`src/rtl/link_bringup_ctrl_if.sv`:
```
// GT receive-path link signals shared by the bring-up controller
// (master) and the GT/deframer wrapper (slave).
interface link_bringup_ctrl_if;
    logic bit_locked;
    logic frame_locked;
    logic frame_valid;
    logic crc_err;
    logic gt_rx_reset;
    logic deframer_resync;

    modport master (
        input  bit_locked,
        input  frame_locked,
        input  frame_valid,
        input  crc_err,
        output gt_rx_reset,
        output deframer_resync
    );

    modport slave (
        output bit_locked,
        output frame_locked,
        output frame_valid,
        output crc_err,
        input  gt_rx_reset,
        input  deframer_resync
    );
endinterface

```
`src/rtl/link_bringup_ctrl.sv`:
```
// Link bring-up sequencer for the Stage1 FEC/GTH loopback RX path:
// GT reset, bit/frame lock, PRBS/CRC qualification, bounded retries.
module link_bringup_ctrl #(
    parameter int CNT_W         = 32,
    parameter int RESET_PULSE   = 16,
    parameter int BIT_LOCK_TO   = 200000,
    parameter int FRAME_LOCK_TO = 60000,
    parameter int CHECK_CYCLES  = 20000,
    parameter int MIN_FRAMES    = 100,
    parameter int MAX_CRC_ERR   = 0,
    parameter int MAX_RETRIES   = 3
) (
    input  logic                 clk,
    input  logic                 rst,
    input  logic                 enable,
    link_bringup_ctrl_if.master  gt,
    output logic                 link_up,
    output logic                 fail,
    output logic [2:0]           state,
    output logic [3:0]           retry_cnt,
    output logic [CNT_W-1:0]     setup_cycles,
    output logic [CNT_W-1:0]     win_frames,
    output logic [CNT_W-1:0]     win_errs
);

    typedef enum logic [2:0] {
        S_IDLE       = 3'd0,
        S_RESET      = 3'd1,
        S_WAIT_BIT   = 3'd2,
        S_WAIT_FRAME = 3'd3,
        S_CHECK      = 3'd4,
        S_LINK_UP    = 3'd5,
        S_FAIL       = 3'd6
    } state_t;

    localparam logic [CNT_W-1:0] ONE     = CNT_W'(1);
    localparam logic [CNT_W-1:0] RP_LAST = CNT_W'(RESET_PULSE - 1);
    localparam logic [CNT_W-1:0] BL_LAST = CNT_W'(BIT_LOCK_TO - 1);
    localparam logic [CNT_W-1:0] FL_LAST = CNT_W'(FRAME_LOCK_TO - 1);
    localparam logic [CNT_W-1:0] CK_LAST = CNT_W'(CHECK_CYCLES - 1);
    localparam logic [CNT_W-1:0] MIN_F   = CNT_W'(MIN_FRAMES);
    localparam logic [CNT_W-1:0] MAX_E   = CNT_W'(MAX_CRC_ERR);
    localparam logic [3:0]       R_MAX   = 4'(MAX_RETRIES);

    state_t           st_q, st_d;
    logic [CNT_W-1:0] tmr_q;
    logic [CNT_W-1:0] setup_cnt_q, setup_cnt_d;
    logic [CNT_W-1:0] frm_q, frm_d;
    logic [CNT_W-1:0] err_q, err_d;
    logic [3:0]       retry_d;
    logic             lat_setup;
    logic             lat_win;
    logic             do_retry;
    logic             win_pass;

    function automatic logic [CNT_W-1:0] sat_inc(
        input logic [CNT_W-1:0] v,
        input logic             en
    );
        return (en && (v != '1)) ? v + ONE : v;
    endfunction

    // Next-cycle counts include the event sampled this cycle.
    assign setup_cnt_d = sat_inc(setup_cnt_q, 1'b1);
    assign frm_d       = sat_inc(frm_q, gt.frame_valid);
    assign err_d       = sat_inc(err_q, gt.frame_valid & gt.crc_err);
    assign win_pass    = (frm_d >= MIN_F) && (err_d <= MAX_E);
    assign state       = st_q;

    always_comb begin
        st_d      = st_q;
        retry_d   = retry_cnt;
        lat_setup = 1'b0;
        lat_win   = 1'b0;
        do_retry  = 1'b0;
        if (!enable) begin
            st_d    = S_IDLE;
            retry_d = '0;
        end else begin
            unique case (st_q)
                S_IDLE: st_d = S_RESET;
                S_RESET: begin
                    if (tmr_q == RP_LAST) st_d = S_WAIT_BIT;
                end
                S_WAIT_BIT: begin
                    if (gt.bit_locked)       st_d = S_WAIT_FRAME;
                    else if (tmr_q >= BL_LAST) do_retry = 1'b1;
                end
                S_WAIT_FRAME: begin
                    if (gt.frame_locked) begin
                        st_d      = S_CHECK;
                        lat_setup = 1'b1;
                    end else if (!gt.bit_locked || tmr_q >= FL_LAST) begin
                        do_retry = 1'b1;
                    end
                end
                S_CHECK: begin
                    if (!gt.bit_locked || !gt.frame_locked) begin
                        do_retry = 1'b1;
                    end else if (tmr_q == CK_LAST) begin
                        lat_win = 1'b1;
                        if (win_pass) begin
                            st_d    = S_LINK_UP;
                            retry_d = '0;
                        end else begin
                            do_retry = 1'b1;
                        end
                    end
                end
                S_LINK_UP: begin
                    if (!gt.bit_locked)        st_d = S_RESET;
                    else if (!gt.frame_locked) st_d = S_WAIT_FRAME;
                end
                S_FAIL: st_d = S_FAIL;
                default: st_d = S_IDLE;
            endcase
            if (do_retry) begin
                if (retry_cnt == R_MAX) begin
                    st_d = S_FAIL;
                end else begin
                    st_d    = S_RESET;
                    retry_d = retry_cnt + 4'd1;
                end
            end
        end
    end

    always_ff @(posedge clk) begin
        if (rst) begin
            st_q               <= S_IDLE;
            tmr_q              <= '0;
            setup_cnt_q        <= '0;
            frm_q              <= '0;
            err_q              <= '0;
            retry_cnt          <= '0;
            link_up            <= 1'b0;
            fail               <= 1'b0;
            gt.gt_rx_reset     <= 1'b0;
            gt.deframer_resync <= 1'b0;
            setup_cycles       <= '0;
            win_frames         <= '0;
            win_errs           <= '0;
        end else begin
            st_q               <= st_d;
            tmr_q              <= (st_d != st_q) ? '0 : sat_inc(tmr_q, 1'b1);
            setup_cnt_q        <= (st_q == S_WAIT_FRAME) ? setup_cnt_d : '0;
            frm_q              <= (st_q == S_CHECK) ? frm_d : '0;
            err_q              <= (st_q == S_CHECK) ? err_d : '0;
            retry_cnt          <= retry_d;
            link_up            <= (st_d == S_LINK_UP);
            fail               <= (st_d == S_FAIL);
            gt.gt_rx_reset     <= (st_d == S_RESET);
            gt.deframer_resync <= (st_d == S_WAIT_FRAME) &&
                                  (st_q != S_WAIT_FRAME);
            if (lat_setup) setup_cycles <= setup_cnt_d;
            if (lat_win) begin
                win_frames <= frm_d;
                win_errs   <= err_d;
            end
        end
    end

endmodule

```
`src/flat_wrapper.sv`:
```
// flat-port wrapper written by rule: the top's interface ports become plain ports
module link_bringup_ctrl_flat 
#(
    parameter int CNT_W         = 32,
    parameter int RESET_PULSE   = 16,
    parameter int BIT_LOCK_TO   = 200000,
    parameter int FRAME_LOCK_TO = 60000,
    parameter int CHECK_CYCLES  = 20000,
    parameter int MIN_FRAMES    = 100,
    parameter int MAX_CRC_ERR   = 0,
    parameter int MAX_RETRIES   = 3
)
  (clk, rst, enable, link_up, fail, state, retry_cnt, setup_cycles, win_frames, win_errs, gt_bit_locked, gt_frame_locked, gt_frame_valid, gt_crc_err, gt_gt_rx_reset, gt_deframer_resync);
  link_bringup_ctrl_if gt_i ();
  input  logic clk;
  input  logic rst;
  input  logic enable;
  output logic link_up;
  output logic fail;
  output logic [2:0] state;
  output logic [3:0] retry_cnt;
  output logic [CNT_W-1:0] setup_cycles;
  output logic [CNT_W-1:0] win_frames;
  output logic [CNT_W-1:0] win_errs;
  input wire logic [$bits(gt_i.bit_locked)-1:0] gt_bit_locked;
  input wire logic [$bits(gt_i.frame_locked)-1:0] gt_frame_locked;
  input wire logic [$bits(gt_i.frame_valid)-1:0] gt_frame_valid;
  input wire logic [$bits(gt_i.crc_err)-1:0] gt_crc_err;
  output wire logic [$bits(gt_i.gt_rx_reset)-1:0] gt_gt_rx_reset;
  output wire logic [$bits(gt_i.deframer_resync)-1:0] gt_deframer_resync;
  assign gt_i.bit_locked = gt_bit_locked;
  assign gt_i.frame_locked = gt_frame_locked;
  assign gt_i.frame_valid = gt_frame_valid;
  assign gt_i.crc_err = gt_crc_err;
  assign gt_gt_rx_reset = gt_i.gt_rx_reset;
  assign gt_deframer_resync = gt_i.deframer_resync;
  link_bringup_ctrl #(.CNT_W(CNT_W), .RESET_PULSE(RESET_PULSE), .BIT_LOCK_TO(BIT_LOCK_TO), .FRAME_LOCK_TO(FRAME_LOCK_TO), .CHECK_CYCLES(CHECK_CYCLES), .MIN_FRAMES(MIN_FRAMES), .MAX_CRC_ERR(MAX_CRC_ERR), .MAX_RETRIES(MAX_RETRIES)) u_core (.clk(clk), .rst(rst), .enable(enable), .gt(gt_i), .link_up(link_up), .fail(fail), .state(state), .retry_cnt(retry_cnt), .setup_cycles(setup_cycles), .win_frames(win_frames), .win_errs(win_errs));
endmodule
```
`config.mk`:
```
export PLATFORM = ihp-sg13g2
export DESIGN_NAME = link_bringup_ctrl_flat
export DESIGN_NICKNAME = d
export VERILOG_FILES = /design/src/rtl/link_bringup_ctrl_if.sv /design/src/rtl/link_bringup_ctrl.sv /design/src/flat_wrapper.sv
export SDC_FILE = /design/constraint.sdc
export NUM_CORES = 1
export LEC_CHECK = 0
export CORE_MARGIN = 20
export CORE_UTILIZATION = 35
export CTS_CLUSTER_DIAMETER = 120
export DETAILED_ROUTE_END_ITERATION = 16
export DONT_BUFFER_PORTS = 1
export SLEW_MARGIN = 15
export SYNTH_ARGS = -nofsm -noshare
export SYNTH_HDL_FRONTEND = slang
export SYNTH_SLANG_ARGS = --single-unit
```
`constraint.sdc`:
```
create_clock -name clk -period 2.8 [get_ports clk]
set_input_delay 0.28 -clock clk [delete_from_list [all_inputs] [get_ports clk]]
set_output_delay 0.28 -clock clk [all_outputs]
set_load 0.005 [all_outputs]
```
### Word-level counts from Yosys, hierarchy flattened

Index checks and enable logic that the tools add are counted.

| operators by class | value |
|---|---|
| add/sub/neg operators | 5 |
| $lt $le $gt $ge | 4 |
| equal/unequal tests | 19 |
| mux-type cells | 37 |
| bitwise logic cells | 4 |
| reductions and logical operators | 13 |

Operators with widths:

| operator | number |
|---|---|
| adder 32 x 1 -> 32 bit, second input constant | 4 |
| inequality test 32 bit, second input constant | 4 |
| 2-to-1 mux 32 bit | 3 |
| 2-to-1 mux 3 bit | 11 |
| == test 32 x 15 -> 1 bit, second input constant | 1 |
| == test 32 x 4 -> 1 bit, second input constant | 1 |
| greater-or-equal comparator 32 x 16 -> 1 bit, second input constant | 1 |
| greater-or-equal comparator 32 x 18 -> 1 bit, second input constant | 1 |
| greater-or-equal comparator 32 x 7 -> 1 bit, second input constant | 1 |
| less-or-equal comparator 32 x 1 -> 1 bit, second input constant | 1 |
| 2-to-1 mux 4 bit | 6 |
| one-hot mux 3 bit (7 select lines) | 1 |
| == test 3 bit, second input constant | 5 |
| 2-to-1 mux 1 bit | 15 |
| == test 3 x 2 -> 1 bit, second input constant | 3 |
| OR reduction 2 bit | 4 |
| == test 3 x 1 -> 1 bit, second input constant | 2 |
| adder 4 x 1 -> 4 bit, second input constant | 1 |
| == test 4 x 2 -> 1 bit, second input constant | 1 |
| logical AND 1 bit | 4 |
| zero test 3 bit | 1 |
| inequality test 3 x 2 -> 1 bit, second input constant | 1 |
| inequality test 3 bit | 1 |
| inverter 1 bit | 3 |
| 4 further kinds | 6 |

| storage, ports and cells | value |
|---|---|
| flip-flop bits (word level) | 235 |
| input bits | 7 |
| output and inout bits | 107 |
| word-level logic and storage cells | 95 |

### Longest topological paths before layout

Gate-level depths: netlist (run 1).

| depth | value |
|---|---|
| depth after elaboration | 14 |
| depth in mapped cells | 17 |
| gate-level depth less buffers | 11 |

### Least setup slack after synthesis (run 1)

Ideal clock, no wire load.

| timing | value |
|---|---|
| path type | input -> register |
| start | input gt_frame_valid |
| end | register u_core.tmr_q[30] |
| library setup time | 136 ps |
| arrival | 2332 ps |
| data required time | 2664 ps |
| slack | 332 ps |
| cell stages on the path | 17 |
| path buffers | 6 |
| cell sequence | buf_2 > nand3_1 > buf_2 > nor4_2 > o21ai_1 > buf_2 > nor3_1 > mux2_1 > or4_1 > or4_1 > buf_4 > a21oi_2 > nand2_2 > a21o_1 > buf_8 > buf_16 > nor4_2 |

| on the way | value |
|---|---|
| cells in the longest elaborated chain, start to end | 14 |

Ends and longest elaborated chain:

| what | RTL line | source |
|---|---|---|
| start: declaration | flat_wrapper.sv:27 | `input wire logic [$bits(gt_i.frame_valid)-1:0] gt_frame_valid;` |
| bitwise AND 1 bit | link_bringup_ctrl.sv:66 | `assign err_d = sat_inc(err_q, gt.frame_valid & gt.crc_err);` |
| logical AND 1 bit | link_bringup_ctrl.sv:60 | `return (en && (v != '1)) ? v + ONE : v;` |
| 2-to-1 mux 32 bit | link_bringup_ctrl.sv:60 |  |
| less-or-equal comparator 32 x 1 -> 1 bit | link_bringup_ctrl.sv:67 | `assign win_pass = (frm_d >= MIN_F) && (err_d <= MAX_E);` |
| logical AND 1 bit * | link_bringup_ctrl.sv:67 |  |
| 2-to-1 mux 1 bit | link_bringup_ctrl.sv:102 | `if (win_pass) begin` |
| 2-to-1 mux 1 bit | link_bringup_ctrl.sv:100 | `end else if (tmr_q == CK_LAST) begin` |
| 2-to-1 mux 1 bit | link_bringup_ctrl.sv:98 | `if (!gt.bit_locked \|\| !gt.frame_locked) begin` |
| one-hot mux 1 bit (3 select lines) | link_bringup_ctrl.sv:80 | `unique case (st_q)` |
| 2-to-1 mux 1 bit | link_bringup_ctrl.sv:76 | `if (!enable) begin` |
| 2-to-1 mux 3 bit * | link_bringup_ctrl.sv:117 | `if (do_retry) begin` |
| 2-to-1 mux 3 bit * | link_bringup_ctrl.sv:76 |  |
| inequality test 3 bit * | link_bringup_ctrl.sv:145 | `tmr_q <= (st_d != st_q) ? '0 : sat_inc(tmr_q, 1'b1);` |
| OR reduction 2 bit (no source line) * | - |  |
| end signal: assignment | link_bringup_ctrl.sv:145 |  |
| end: declaration | link_bringup_ctrl.sv:46 | `logic [CNT_W-1:0] tmr_q;` |

Every way passes the cells marked *; elsewhere a longest branch is shown, timed or not. The select of a mux whose other input is x is not followed.
A chain may end at the register's enable or synchronous reset.

### Worst setup path after layout (run 1)

| timing | value |
|---|---|
| start | register u_core.frm_q[12] |
| end | register u_core.tmr_q[31] |

| on the way | value |
|---|---|
| cells in the longest elaborated chain, start to end | 14 |

Ends and longest elaborated chain:

| what | RTL line | source |
|---|---|---|
| start: declaration | link_bringup_ctrl.sv:48 | `logic [CNT_W-1:0] frm_q, frm_d;` |
| start signal: assignment | link_bringup_ctrl.sv:147 | `frm_q <= (st_q == S_CHECK) ? frm_d : '0;` |
| parallel branches: the longest is 2 deep, another holds adder 32 x 1 -> 32 bit | - |  |
| 2-to-1 mux 32 bit * | link_bringup_ctrl.sv:60 |  |
| greater-or-equal comparator 32 x 7 -> 1 bit * | link_bringup_ctrl.sv:67 |  |
| logical AND 1 bit * | link_bringup_ctrl.sv:67 |  |
| 2-to-1 mux 1 bit | link_bringup_ctrl.sv:102 |  |
| 2-to-1 mux 1 bit | link_bringup_ctrl.sv:100 |  |
| 2-to-1 mux 1 bit | link_bringup_ctrl.sv:98 |  |
| one-hot mux 1 bit (3 select lines) | link_bringup_ctrl.sv:80 |  |
| 2-to-1 mux 1 bit | link_bringup_ctrl.sv:76 |  |
| 2-to-1 mux 3 bit * | link_bringup_ctrl.sv:117 |  |
| 2-to-1 mux 3 bit * | link_bringup_ctrl.sv:76 |  |
| inequality test 3 bit * | link_bringup_ctrl.sv:145 |  |
| OR reduction 2 bit (no source line) * | - |  |

Mark *: on every way between the ends. The select of a mux whose other input is x is not followed.

==> summary.md, run 1 <==
| Metric | Value |
|---|---|
| Placed Cells incl. Taps | roughly 1,600 |
| Nets@finish | between 1,500 and 2,000 |
| Fin crit share | 0.944 |
| Vias in the first global route | 9,557 |
| Pre-CTS setup slack | 6.45 ps |
| Area grow syn2layout | 14.0% |
| Critical path capture point type | flop |
| P per Cell Area | between 200 and 300 mW/mm^2 |
| Post-route setup slack | roughly 160 ps |
| Number of clock sinks | approximately 240 |
| Tap Cells | 0 |
| Fraction of layout cells with a size suffix above 1 | 0.0685 |
| Final GP Congestion | a little under 0.5 |
| Final HPWL DP | ~33 mm |
| Clock power frac | 0.386 |
| Die area | approximately 0.087 mm^2 |
| Starting Density | 0.357 |
| Actual slew at the worst max-slew pin | a little under 400 ps |
| Die width | between 200 and 300 um |
| Layout Cells excl Fill | 1,634 |
| Reg-to-reg slack, setup | 160 ps |
| Largest net degree at the start of global routing | 97 |
| FMAX | about 380 MHz |
| Total gr overflow | 0 |
| Final Max Tran Viols | 0 |
| Seq pwr share | 0.605 |
| Area contributors post-synth | dfrbpq_1, nor2_1, a21oi_1 |
| Storage element area | around 0.012 mm^2 |
| Post-route Metal2 wirelength | around 23 mm |
| Internal power | between 0.006 and 0.007 W |
| H-tree depth | 3 |
| Worst Hold Margin | 53.6 ps |
| Std-Cell Rows | 66 |
| Critical path type | flop to flop |
| Share of the synthesized area in the top cell type | 0.508 |
| Combinational share of power | 0.009 |
| # setup viols final | 0 |
| IO Pins | 114 |
| First-pass detailed-route iteration total | 4 |
| Vias per inst | between 5 and 6 |
| Final core occ | 0.407 |
| Root Buffer | buf_8 |
| Die Y | slightly below 300 um |
| First-pass GRT wire length | around 64 mm |
| Arr. time, crit path | between 2000 and 3000 ps |
| Clk slew on worst S/H paths | 30 ps |
| Via count | 9,439 |
| Tmin final | 2640 ps |
| Maximum root-to-sink buffer count | 3 |
| Final hold violation count | 0 |
| Post-synth cell types | 39 |
| Lkg Pwr | between 2000 and 2500 nW |
| Final ANT Viol Nets | 0 |
| Switching Fraction | 0.142 |
| Max Used Layer | Metal5 |
| Setup tns final | 0 ps |
| Initial antenna violation count | 0 |
| Commonest non-fill, non-tap cell in the layout | nor2_1 |
| Tightest Hold Check Type | primary input to flop |
| DRC Markers | 0 |
| Status | finished clean |
| Critical Path, Cell by Cell | nand4_1 > or4_1 > nor4_1 > mux2_1 > nor4_1 > nand4_1 > or4_1 > a21o_2 > nand3_1 > a21oi_2 > buf_2 > nor4_1 |
| Ant. Diodes | 0 |
| Fillers | slightly below 4,000 |
| Max Cap Violations | 0 |
| Cell area after synthesis | 0.0226 mm^2 |
| Max-fanout violation count | 0 |
| Synth Area per Inst | approximately 17 um^2 |
| Startpoint type of the worst setup path | flop |
| Wire per inst | 25.6 um |
| Most area-hungry cell type in the Yosys netlist | dfrbpq_1 |
| Post-synthesis sequential area ratio | 0.508 |
| Worst Clk Skew | 8.39 ps |
| Area of the multi-input gates | roughly 0.0098 mm^2 |
| Total Wirelength | 41.8 mm |
| Core ar. | 0.0633 mm^2 |
| Switch Pwr | 0.00107 W |
| Total CTS buffers | 39 |
| Worst skew pair latency | 300 ps |
| Dominant synthesized flop cell | dfrbpq_1 |
| Mapped Cells | ~1,400 |
| Crit-path max cell delay | around 320 ps |
| Yosys reg bits | roughly 240 |
| CP dominant cell by count | nor4_1 |
| DR iter-0 viols | ~410 |
| CP required | approximately 3000 ps |
| Total GRT Usage | 0.0625 |
| Metal4 wire len | ~800 um |
| CTS tree | built |
| Worst relative slew slack | 0.845 |
| Synth warnings | 1 |
| I/O Buffers | 0 |
| Commonest cells after routing, fill and taps aside | nor2_1, dfrbpq_1, tiehi |
| VDD IR max | 3.85 mV |
| Metal3 wire length | approximately 18 mm |
| Crit-path slowest cell | or4_1 |
| Worst-path fanout max | 7 |
==> final cells by class <==
type,count,area share
Clock buffer,41,0.0645
Clock inverter,2,0.000633
Inverter,29,0.00612
Multi-Input combinational cell,979,0.381
Sequential cell,235,0.446
Tie cell,235,0.0661
Timing Repair Buffer,113,0.0358
==> through the flow <==
step | cell area, um^2 | power [W]
5_1_grt | 25800 | 0.00771
6_report | 25800 | 0.00753
2_1_floorplan | 24300 | 0.00467
3_5_place_dp | 23900 | 0.00465
3_3_place_gp | 23900 | 0.00465
4_1_cts | 25600 | 0.00758
==> synth_stat cells (2+ instances only) <==
library cell / count
buf_2: 15
dfrbpq_1: 235
a21oi_2: 3
mux2_1: 14
inv_1: 29
nor4_1: 17
or4_1: 9
xnor2_1: 55
nand2_1: 77
a22oi_1: 7
a21oi_1: 135
nand2b_1: 19
nor2_1: 285
or3_1: 5
nand4_1: 40
o21ai_1: 35
nand3b_1: 3
nor4_2: 33
and4_1: 19
a21o_1: 10
buf_1: 69
nand3_1: 53
buf_16: 3
buf_4: 9
buf_8: 11
nor2_2: 2
and2_1: 26
nor3_2: 4
or2_1: 15
and3_1: 20
nor2b_1: 7
xor2_1: 46
nor3_1: 35
==> final timing paths <==
check | to | cells past startpoint | from
max | u_core.tmr_q[31] | 12 | u_core.frm_q[12]
min | u_core.setup_cycles[26] | 1 | rst
max reg2reg | u_core.tmr_q[31] | 12 | u_core.frm_q[12]
min reg2reg | u_core.win_frames[30] | 2 | u_core.win_frames[30]
==> critical path, delay by kind of cell, from the launching register on <==
| family | cells | cell delay (ps) |
|---|---|---|
| flops | 1 | 220 |
| buf+inv | 1 | 180 |
| compound gates | 2 | 330 |
| simple gates | 8 | 1530 |
| mux | 1 | 240 |
==> power by group through the flow <==
stage          Combinational [W]  Clock (W)  Sequential, W
3_3_place_gp           0.0000603          0        0.00459
3_5_place_dp           0.0000611          0        0.00459
4_1_cts                0.0000612    0.00296        0.00455
2_1_floorplan          0.0000806          0        0.00459
6_report               0.0000674    0.00291        0.00456
5_1_grt                0.0000783    0.00308        0.00455
==> logic make-up after synthesis <==
logic type / count (synthesis) / synth area share
other cells: 1 / 0.000321
flops: 235 / 0.508
simple gates: 672 / 0.277
xor+xnor: 101 / 0.0647
compound gates: 192 / 0.0803
mux: 14 / 0.0112
buf+inv: 136 / 0.0583
==> registers in the layout, indices dropped and copies added (netlist names) <==
name / cells
u_core.setup_cycles: 32
u_core.win_frames: 32
u_core.setup_cnt_q: 32
u_core.link_up: 1
u_core.state: 3
u_core.gt.gt_rx_reset: 1
u_core.gt.deframer_resync: 1
u_core.tmr_q: 32
u_core.fail: 1
u_core.err_q: 32
u_core.retry_cnt: 4
u_core.win_errs: 32
u_core.frm_q: 32
==> repair_timing <==
item / CTS / global route
endpoints found under the setup margin: 0 / 45
endpoints found under the hold margin: 0 / 0
hold buffers: 0 / 0
gates resized for setup: 0 / 8
setup buffers: 0 / 22
==> per-layer routing <==
metal / vias up / track usage
Metal5: - / 0
Metal2: 4196 / 0.156
Metal1: 5119 / -
Metal3: 122 / 0.0995
Metal4: 2 / 0.000298
Note: power is estimated with default switching activity, not from simulation.
==> inputs of run 2 (changes only) <==
--- a/config.mk
+++ b/config.mk
@@ -10,6 +10,7 @@
 export CTS_CLUSTER_DIAMETER = 120
 export DETAILED_ROUTE_END_ITERATION = 16
 export DONT_BUFFER_PORTS = 1
+export REMOVE_ABC_BUFFERS = 1
 export SLEW_MARGIN = 15
 export SYNTH_ARGS = -nofsm -noshare
 export SYNTH_HDL_FRONTEND = slang
==> run 2 against run 1 <==
Via count down 0.16%. Critical endpoint is now u_core.tmr_q[8]. Non-clock buffer count up 6. Core utilization up 0.12 points.
==> summary.md, run 2 (same netlist as run 1, synthesis figures left out) <==
| Metric | Value |
|---|---|
| Die Y | slightly below 300 um |
| Commonest cells after routing, fill and taps aside | nor2_1, dfrbpq_1, tiehi |
| Worst-path fanout max | 8 |
| H-tree depth | 3 |
| Startpoint type of the worst setup path | flop |
| VDD IR max | ~4.3 mV |
| Via count | 9,424 |
| Final hold violation count | 0 |
| Arr. time, crit path | between 2000 and 3000 ps |
| Actual slew at the worst max-slew pin | roughly 400 ps |
| Lkg Pwr | ~2500 nW |
| Critical path type | flop to flop |
| Final HPWL DP | 31.9 mm |
| Final GP Congestion | between 0.4 and 0.5 |
| Fin crit share | 0.930 |
| Tightest Hold Check Type | primary input to flop |
| Power Total | ~0.0076 W |
| Hold endpoint | u_core.setup_cycles[17] |
| Max Cap Violations | 0 |
| Finished Cell Area | roughly 0.026 mm^2 |
| First-pass detailed-route iteration total | 5 |
| Tap Cells | 0 |
| Number of clock sinks | approximately 240 |
| Worst relative slew slack | 0.843 |
| Worst Clk Skew | around 10 ps |
| # setup viols final | 0 |
| Hold path depth | 1 |
| Setup tns final | 0 ps |
| Ant. Diodes | 0 |
| Hold Buf Count CTS | 0 |
| Max-fanout violation count | 0 |
| Total CTS buffers | 39 |
| Vias in the first global route | approximately 9,600 |
| Status | finished clean |
| I/O Buffers | 0 |
| Worst skew pair latency | roughly 290 ps |
| Die area | just under 0.09 mm^2 |
| Wire per inst | 25.1 um |
| Largest net degree at the start of global routing | 97 |
| Crit Reg-Reg Endpoint | u_core.tmr_q[8] |
| Area grow syn2layout | 14.3% |
| Nets@finish | roughly 1,600 |
| Die width | about 290 um |
| Initial antenna violation count | 0 |
| Fillers | between 3,000 and 4,000 |
| Core ar. | ~0.063 mm^2 |
| IO Pins | approximately 110 |
| CTS tree | built |
| Std-Cell Rows | 66 |
| Tmin final | 2600 ps |
| P per Cell Area | 292 mW/mm^2 |
| Critical path capture point type | flop |
| Maximum root-to-sink buffer count | 3 |
| Root Buffer | buf_8 |
| Reg-to-reg slack, setup | a little under 200 ps |
| Final core occ | 0.409 |
| Clk slew on worst S/H paths | 20 ps |
| First-pass GRT wire length | between 60 and 70 mm |
| Total Wirelength | just over 40 mm |
| Hold wc startpoint | rst |
| Total gr overflow | 0 |
| Total GRT Usage | 0.0615 |
| Final Max Tran Viols | 0 |
| Reg2reg start | u_core.frm_q[12] |
| Cell Area, Placed | roughly 0.024 mm^2 |
| R2R cell count | 16 |
| Vias per inst | around 5.7 |
| CP required | roughly 3000 ps |
| FMAX | ~380 MHz |
| Fraction of layout cells with a size suffix above 1 | 0.0677 |
| DR iter-0 viols | around 360 |
| Commonest non-fill, non-tap cell in the layout | nor2_1 |
| Final ANT Viol Nets | 0 |
| Starting Density | 0.357 |
| DRC Markers | 0 |
[run 2: worst max path at each step]
stage | start | end | slack [ps] | depth (start not counted)
finish | u_core.frm_q[12] | u_core.tmr_q[8] | 200 | 16
global route | u_core.frm_q[12] | u_core.tmr_q[0] | -9 | 13
CTS | u_core.frm_q[2] | u_core.tmr_q[0] | 40 | 13
detailed placement | u_core.frm_q[2] | u_core.tmr_q[8] | 50 | 12
global placement | u_core.frm_q[7] | u_core.tmr_q[24] | 130 | 12
floorplan | u_core.tmr_q[24] | u_core.win_frames[9] | -270 | 8
[run 2: through the flow]
stage          setup slack, ps  cells  hold slack [ps]
2_1_floorplan             -267   1478              274
3_3_place_gp               126   1576              311
3_5_place_dp              52.6   1576              316
4_1_cts                   41.9   1618             66.6
5_1_grt                  -8.62   1639             56.0
6_report                   195   1639             56.4
[run 2: layer usage]
metal   track usage  wire (um)  vias up
Metal1            -          -     5118
Metal2        0.154      22600     4163
Metal3       0.0976      17800      143
Metal4     0.000298        709        0
Metal5            0          0        -
[run 2: area by class of cell]
class / count / area [um^2] / area share
Sequential cell: 235 / 11500 / 0.445
Multi-Input combinational cell: 979 / 9820 / 0.379
Clock buffer: 42 / 1710 / 0.0660
Tie cell: 235 / 1710 / 0.0659
Timing Repair Buffer: 119 / 976 / 0.0377
Inverter: 29 / 158 / 0.00610
[run 2: critical path, cell delays in order (launching register included)]
cell      delay (ps)
dfrbpq_1         220
nand4_1          160
or4_1            290
o21ai_1          120
buf_2            130
buf_1            100
or4_1            100
a22oi_1           70
or4_1            220
or4_1            250
buf_1            100
a21o_2           150
nand3_1           70
a21oi_2           70
buf_8            100
buf_2            140
nor4_2           160
[run 2: power breakdown]
group | internal [W] | switching [W] | total [W]
Clock | 0.00194 | 0.000991 | 0.00294
Combinational | 0.0000149 | 0.0000588 | 0.0000737
Sequential | 0.00455 | 0.00000192 | 0.00455
Total | 0.00651 | 0.00105 | 0.00757
[run 2: timing repair]
action	CTS	global route
setup endpoints to repair	0	40
setup buffers	0	21
resized for setup	0	3
==> inputs of run 3 (changes only) <==
--- a/config.mk
+++ b/config.mk
@@ -5,6 +5,7 @@
 export SDC_FILE = /design/constraint.sdc
 export NUM_CORES = 1
 export LEC_CHECK = 0
+export ABC_AREA = 1
 export CORE_MARGIN = 20
 export CORE_UTILIZATION = 35
 export CTS_CLUSTER_DIAMETER = 120
==> run 3 against run 2 <==
Synthesized cell count shrank 2.1%. Sequential power about the same. Largest power group unchanged. Final area is 1.1% higher. Sequential share of layout area decreased by 0.44 points. Register-to-register slack lost 130 ps. Clock skew rose by 4.1 ps. Cell count is 6.8% higher. Synthesized area fell by 8.3%. Total power rose by 0.41%. Critical path type unchanged. Hold slack lost 13 ps. Die area fell by 7.2%.
==> summary.md, run 3 <==
| Metric | Value |
|---|---|
| Fillers | ~3,500 |
| Most common cell in the synthesized netlist | dfrbpq_1 |
| Std-Cell Rows | 63 |
| Root Buffer | buf_8 |
| Synth warnings | 1 |
| Post-route setup slack | 67.1 ps |
| Worst setup path startpoint | u_core.err_q[11] |
| Final Max Tran Viols | 0 |
| Switching Fraction | 0.144 |
| Final hold violation count | 0 |
| First-pass GRT wire length | roughly 61 mm |
| H-tree depth | 3 |
| FMAX | between 300 and 400 MHz |
| Max Cap Violations | 0 |
| Status | finished clean |
| Worst skew pair latency | approximately 290 ps |
| Final core occ | 0.452 |
| Pre-CTS setup slack | -172 ps |
| Nets@finish | approximately 1,800 |
| Seq pwr share | 0.600 |
| Fin crit share | 0.976 |
| Worst relative slew slack | 0.850 |
| Clock power frac | 0.382 |
| DRC Markers | 0 |
| Yosys reg bits | about 240 |
| Internal power | approximately 0.0065 W |
| Initial antenna violation count | 0 |
| # setup viols final | 0 |
| CP required | ~3000 ps |
| Clk slew on worst S/H paths | around 30 ps |
| Number of clock sinks | about 240 |
| Tightest Hold Check Type | primary input to flop |
| Final HPWL DP | slightly above 30 mm |
| Arr. time, crit path | 2890 ps |
| Post-synthesis sequential area ratio | 0.554 |
| Area contributors post-synth | dfrbpq_1, nor2_1, a21oi_1 |
| Maximum root-to-sink buffer count | 3 |
| Actual slew at the worst max-slew pin | 376 ps |
| Total Wirelength | around 40 mm |
| P per Cell Area | about 290 mW/mm^2 |
| Dominant synthesized flop cell | dfrbpq_1 |
| Largest net degree at the start of global routing | 9 |
| Combinational share of power | 0.019 |
| Die area | approximately 0.080 mm^2 |
| CTS tree | built |
| R2R cell count | 26 |
| Reg2reg start | u_core.err_q[11] |
| Core ar. | between 0.05 and 0.06 mm^2 |
| Startpoint type of the worst setup path | flop |
| VDD IR max | just over 6 mV |
| First-pass detailed-route iteration total | 4 |
| Critical path type | flop to flop |
| Share of the synthesized area in the top cell type | 0.554 |
| Total CTS buffers | 39 |
| Max-fanout violation count | 0 |
| Die Y | 284 um |
| IO Pins | ~110 |
| Cell area after synthesis | ~0.021 mm^2 |
| Vias in the first global route | 9,455 |
| DR iter-0 viols | approximately 410 |
| Ant. Diodes | 0 |
| Mapped Cells | between 1,000 and 1,500 |
| Tmin final | about 2700 ps |
| Fraction of layout cells with a size suffix above 1 | 0.115 |
| Vias per inst | approximately 5.3 |
| Most area-hungry cell type in the Yosys netlist | dfrbpq_1 |
| Total gr overflow | 0 |
| Worst Clk Skew | roughly 14 ps |
| Synth Area per Inst | about 16 um^2 |
| Die width | approximately 280 um |
| Post-synth cell types | 29 |
| Critical path capture point type | flop |
| I/O Buffers | 0 |
| Area grow syn2layout | 26.0% |
| Synth cell count leaders | dfrbpq_1, nor2_1, nand2_1, a21oi_1, inv_1 |
| Via count | roughly 9,300 |
| Final ANT Viol Nets | 0 |
| Tap Cells | 0 |
| Hold wc startpoint | rst |
| Lkg Pwr | roughly 2100 nW |
| Wire per inst | around 22 um |
| Hold path depth | 1 |
| Starting Density | 0.358 |
| RSZ-0062 raised after global routing | true |
| Worst-path fanout max | 8 |
| Commonest cells after routing, fill and taps aside | tiehi, dfrbpq_1, nor2_1 |
| Total GRT Usage | 0.0628 |
| Power Total | 0.00760 W |
| Switch Pwr | roughly 0.0011 W |
| Commonest non-fill, non-tap cell in the layout | tiehi |
| Final GP Congestion | around 0.50 |
[run 3: power by group through the flow]
stage	Sequential [W]	Combinational, W	Clock (W)
after global placement	0.00459	0.0000984	0
after floorplan	0.00459	0.0000628	0
after CTS	0.00455	0.0000998	0.00296
final	0.00456	0.000142	0.00290
after detailed placement	0.00459	0.0000990	0
after global routing	0.00455	0.000159	0.00308
[run 3: through the flow]
stage	std cells	setup TNS (ps)	instance area (um^2)	hold WS, ps
after floorplan	1495	-88370	22000	281
after CTS	1716	0	25100	31.5
after global placement	1652	-2430	23200	335
after global routing	1751	-5650	26200	29.9
final	1751	0	26200	43.6
after detailed placement	1652	-4450	23200	334
[run 3: layout make-up]
class                           instances  area [um^2]  share of cell area
Inverter                              123          677              0.0259
Tie cell                              235         1710              0.0652
Clock buffer                           41         1660              0.0636
Timing Repair Buffer                  213         2040              0.0778
Multi-Input combinational cell        902         8540               0.327
Sequential cell                       235        11500               0.440
Clock inverter                          2         16.3            0.000624
[run 3: layer usage]
layer	up-vias	GRT usage	routed length [um]
Metal3	129	0.0983	16400
Metal2	4070	0.159	22200
Metal4	0	0.000214	651
Metal1	5124	-	-
Metal5	-	0	0
[run 3: final timing paths]
kind              slack [ps]               end
setup / recovery          70   u_core.tmr_q[0]
hold / removal            40   u_core.state[1]
hold reg to reg          340  u_core.err_q[31]
setup reg to reg          70   u_core.tmr_q[0]
[run 3: timing repair]
action / CTS / global route
setup buffers: 21 / 36
resized for setup: 15 / 128
hold buffers: 0 / 0
endpoints found under the setup margin: 34 / 104
pin swaps: 12 / 49
[run 3: cell families (layout without fill, tap and decap cells)]
logic type / after synthesis / in the layout / synth area share
compound gates: 244 / 244 / 0.108
simple gates: 591 / 591 / 0.233
buf+inv: 185 / 379 / 0.0570
xor+xnor: 67 / 67 / 0.0468
flops: 235 / 235 / 0.554
other cells: 1 / 235 / 0.000349
[run 3: critical path: stages, from the launching register on]
cell,delay (ps)
dfrbpq_1,180
inv_1,70
nor3_2,140
buf_2,110
inv_1,40
nor3_2,110
nand3_1,230
nor2_2,110
buf_2,120
nand3_1,90
xnor2_1,110
inv_1,60
nand3_1,100
nor3_2,140
nand2_2,80
nand2_2,40
nand2_2,50
nand2_2,40
buf_2,90
nand3_1,120
nand3_1,90
nand2_1,70
nand2_2,50
nand2_2,100
buf_1,100
buf_8,80
nor3_1,80
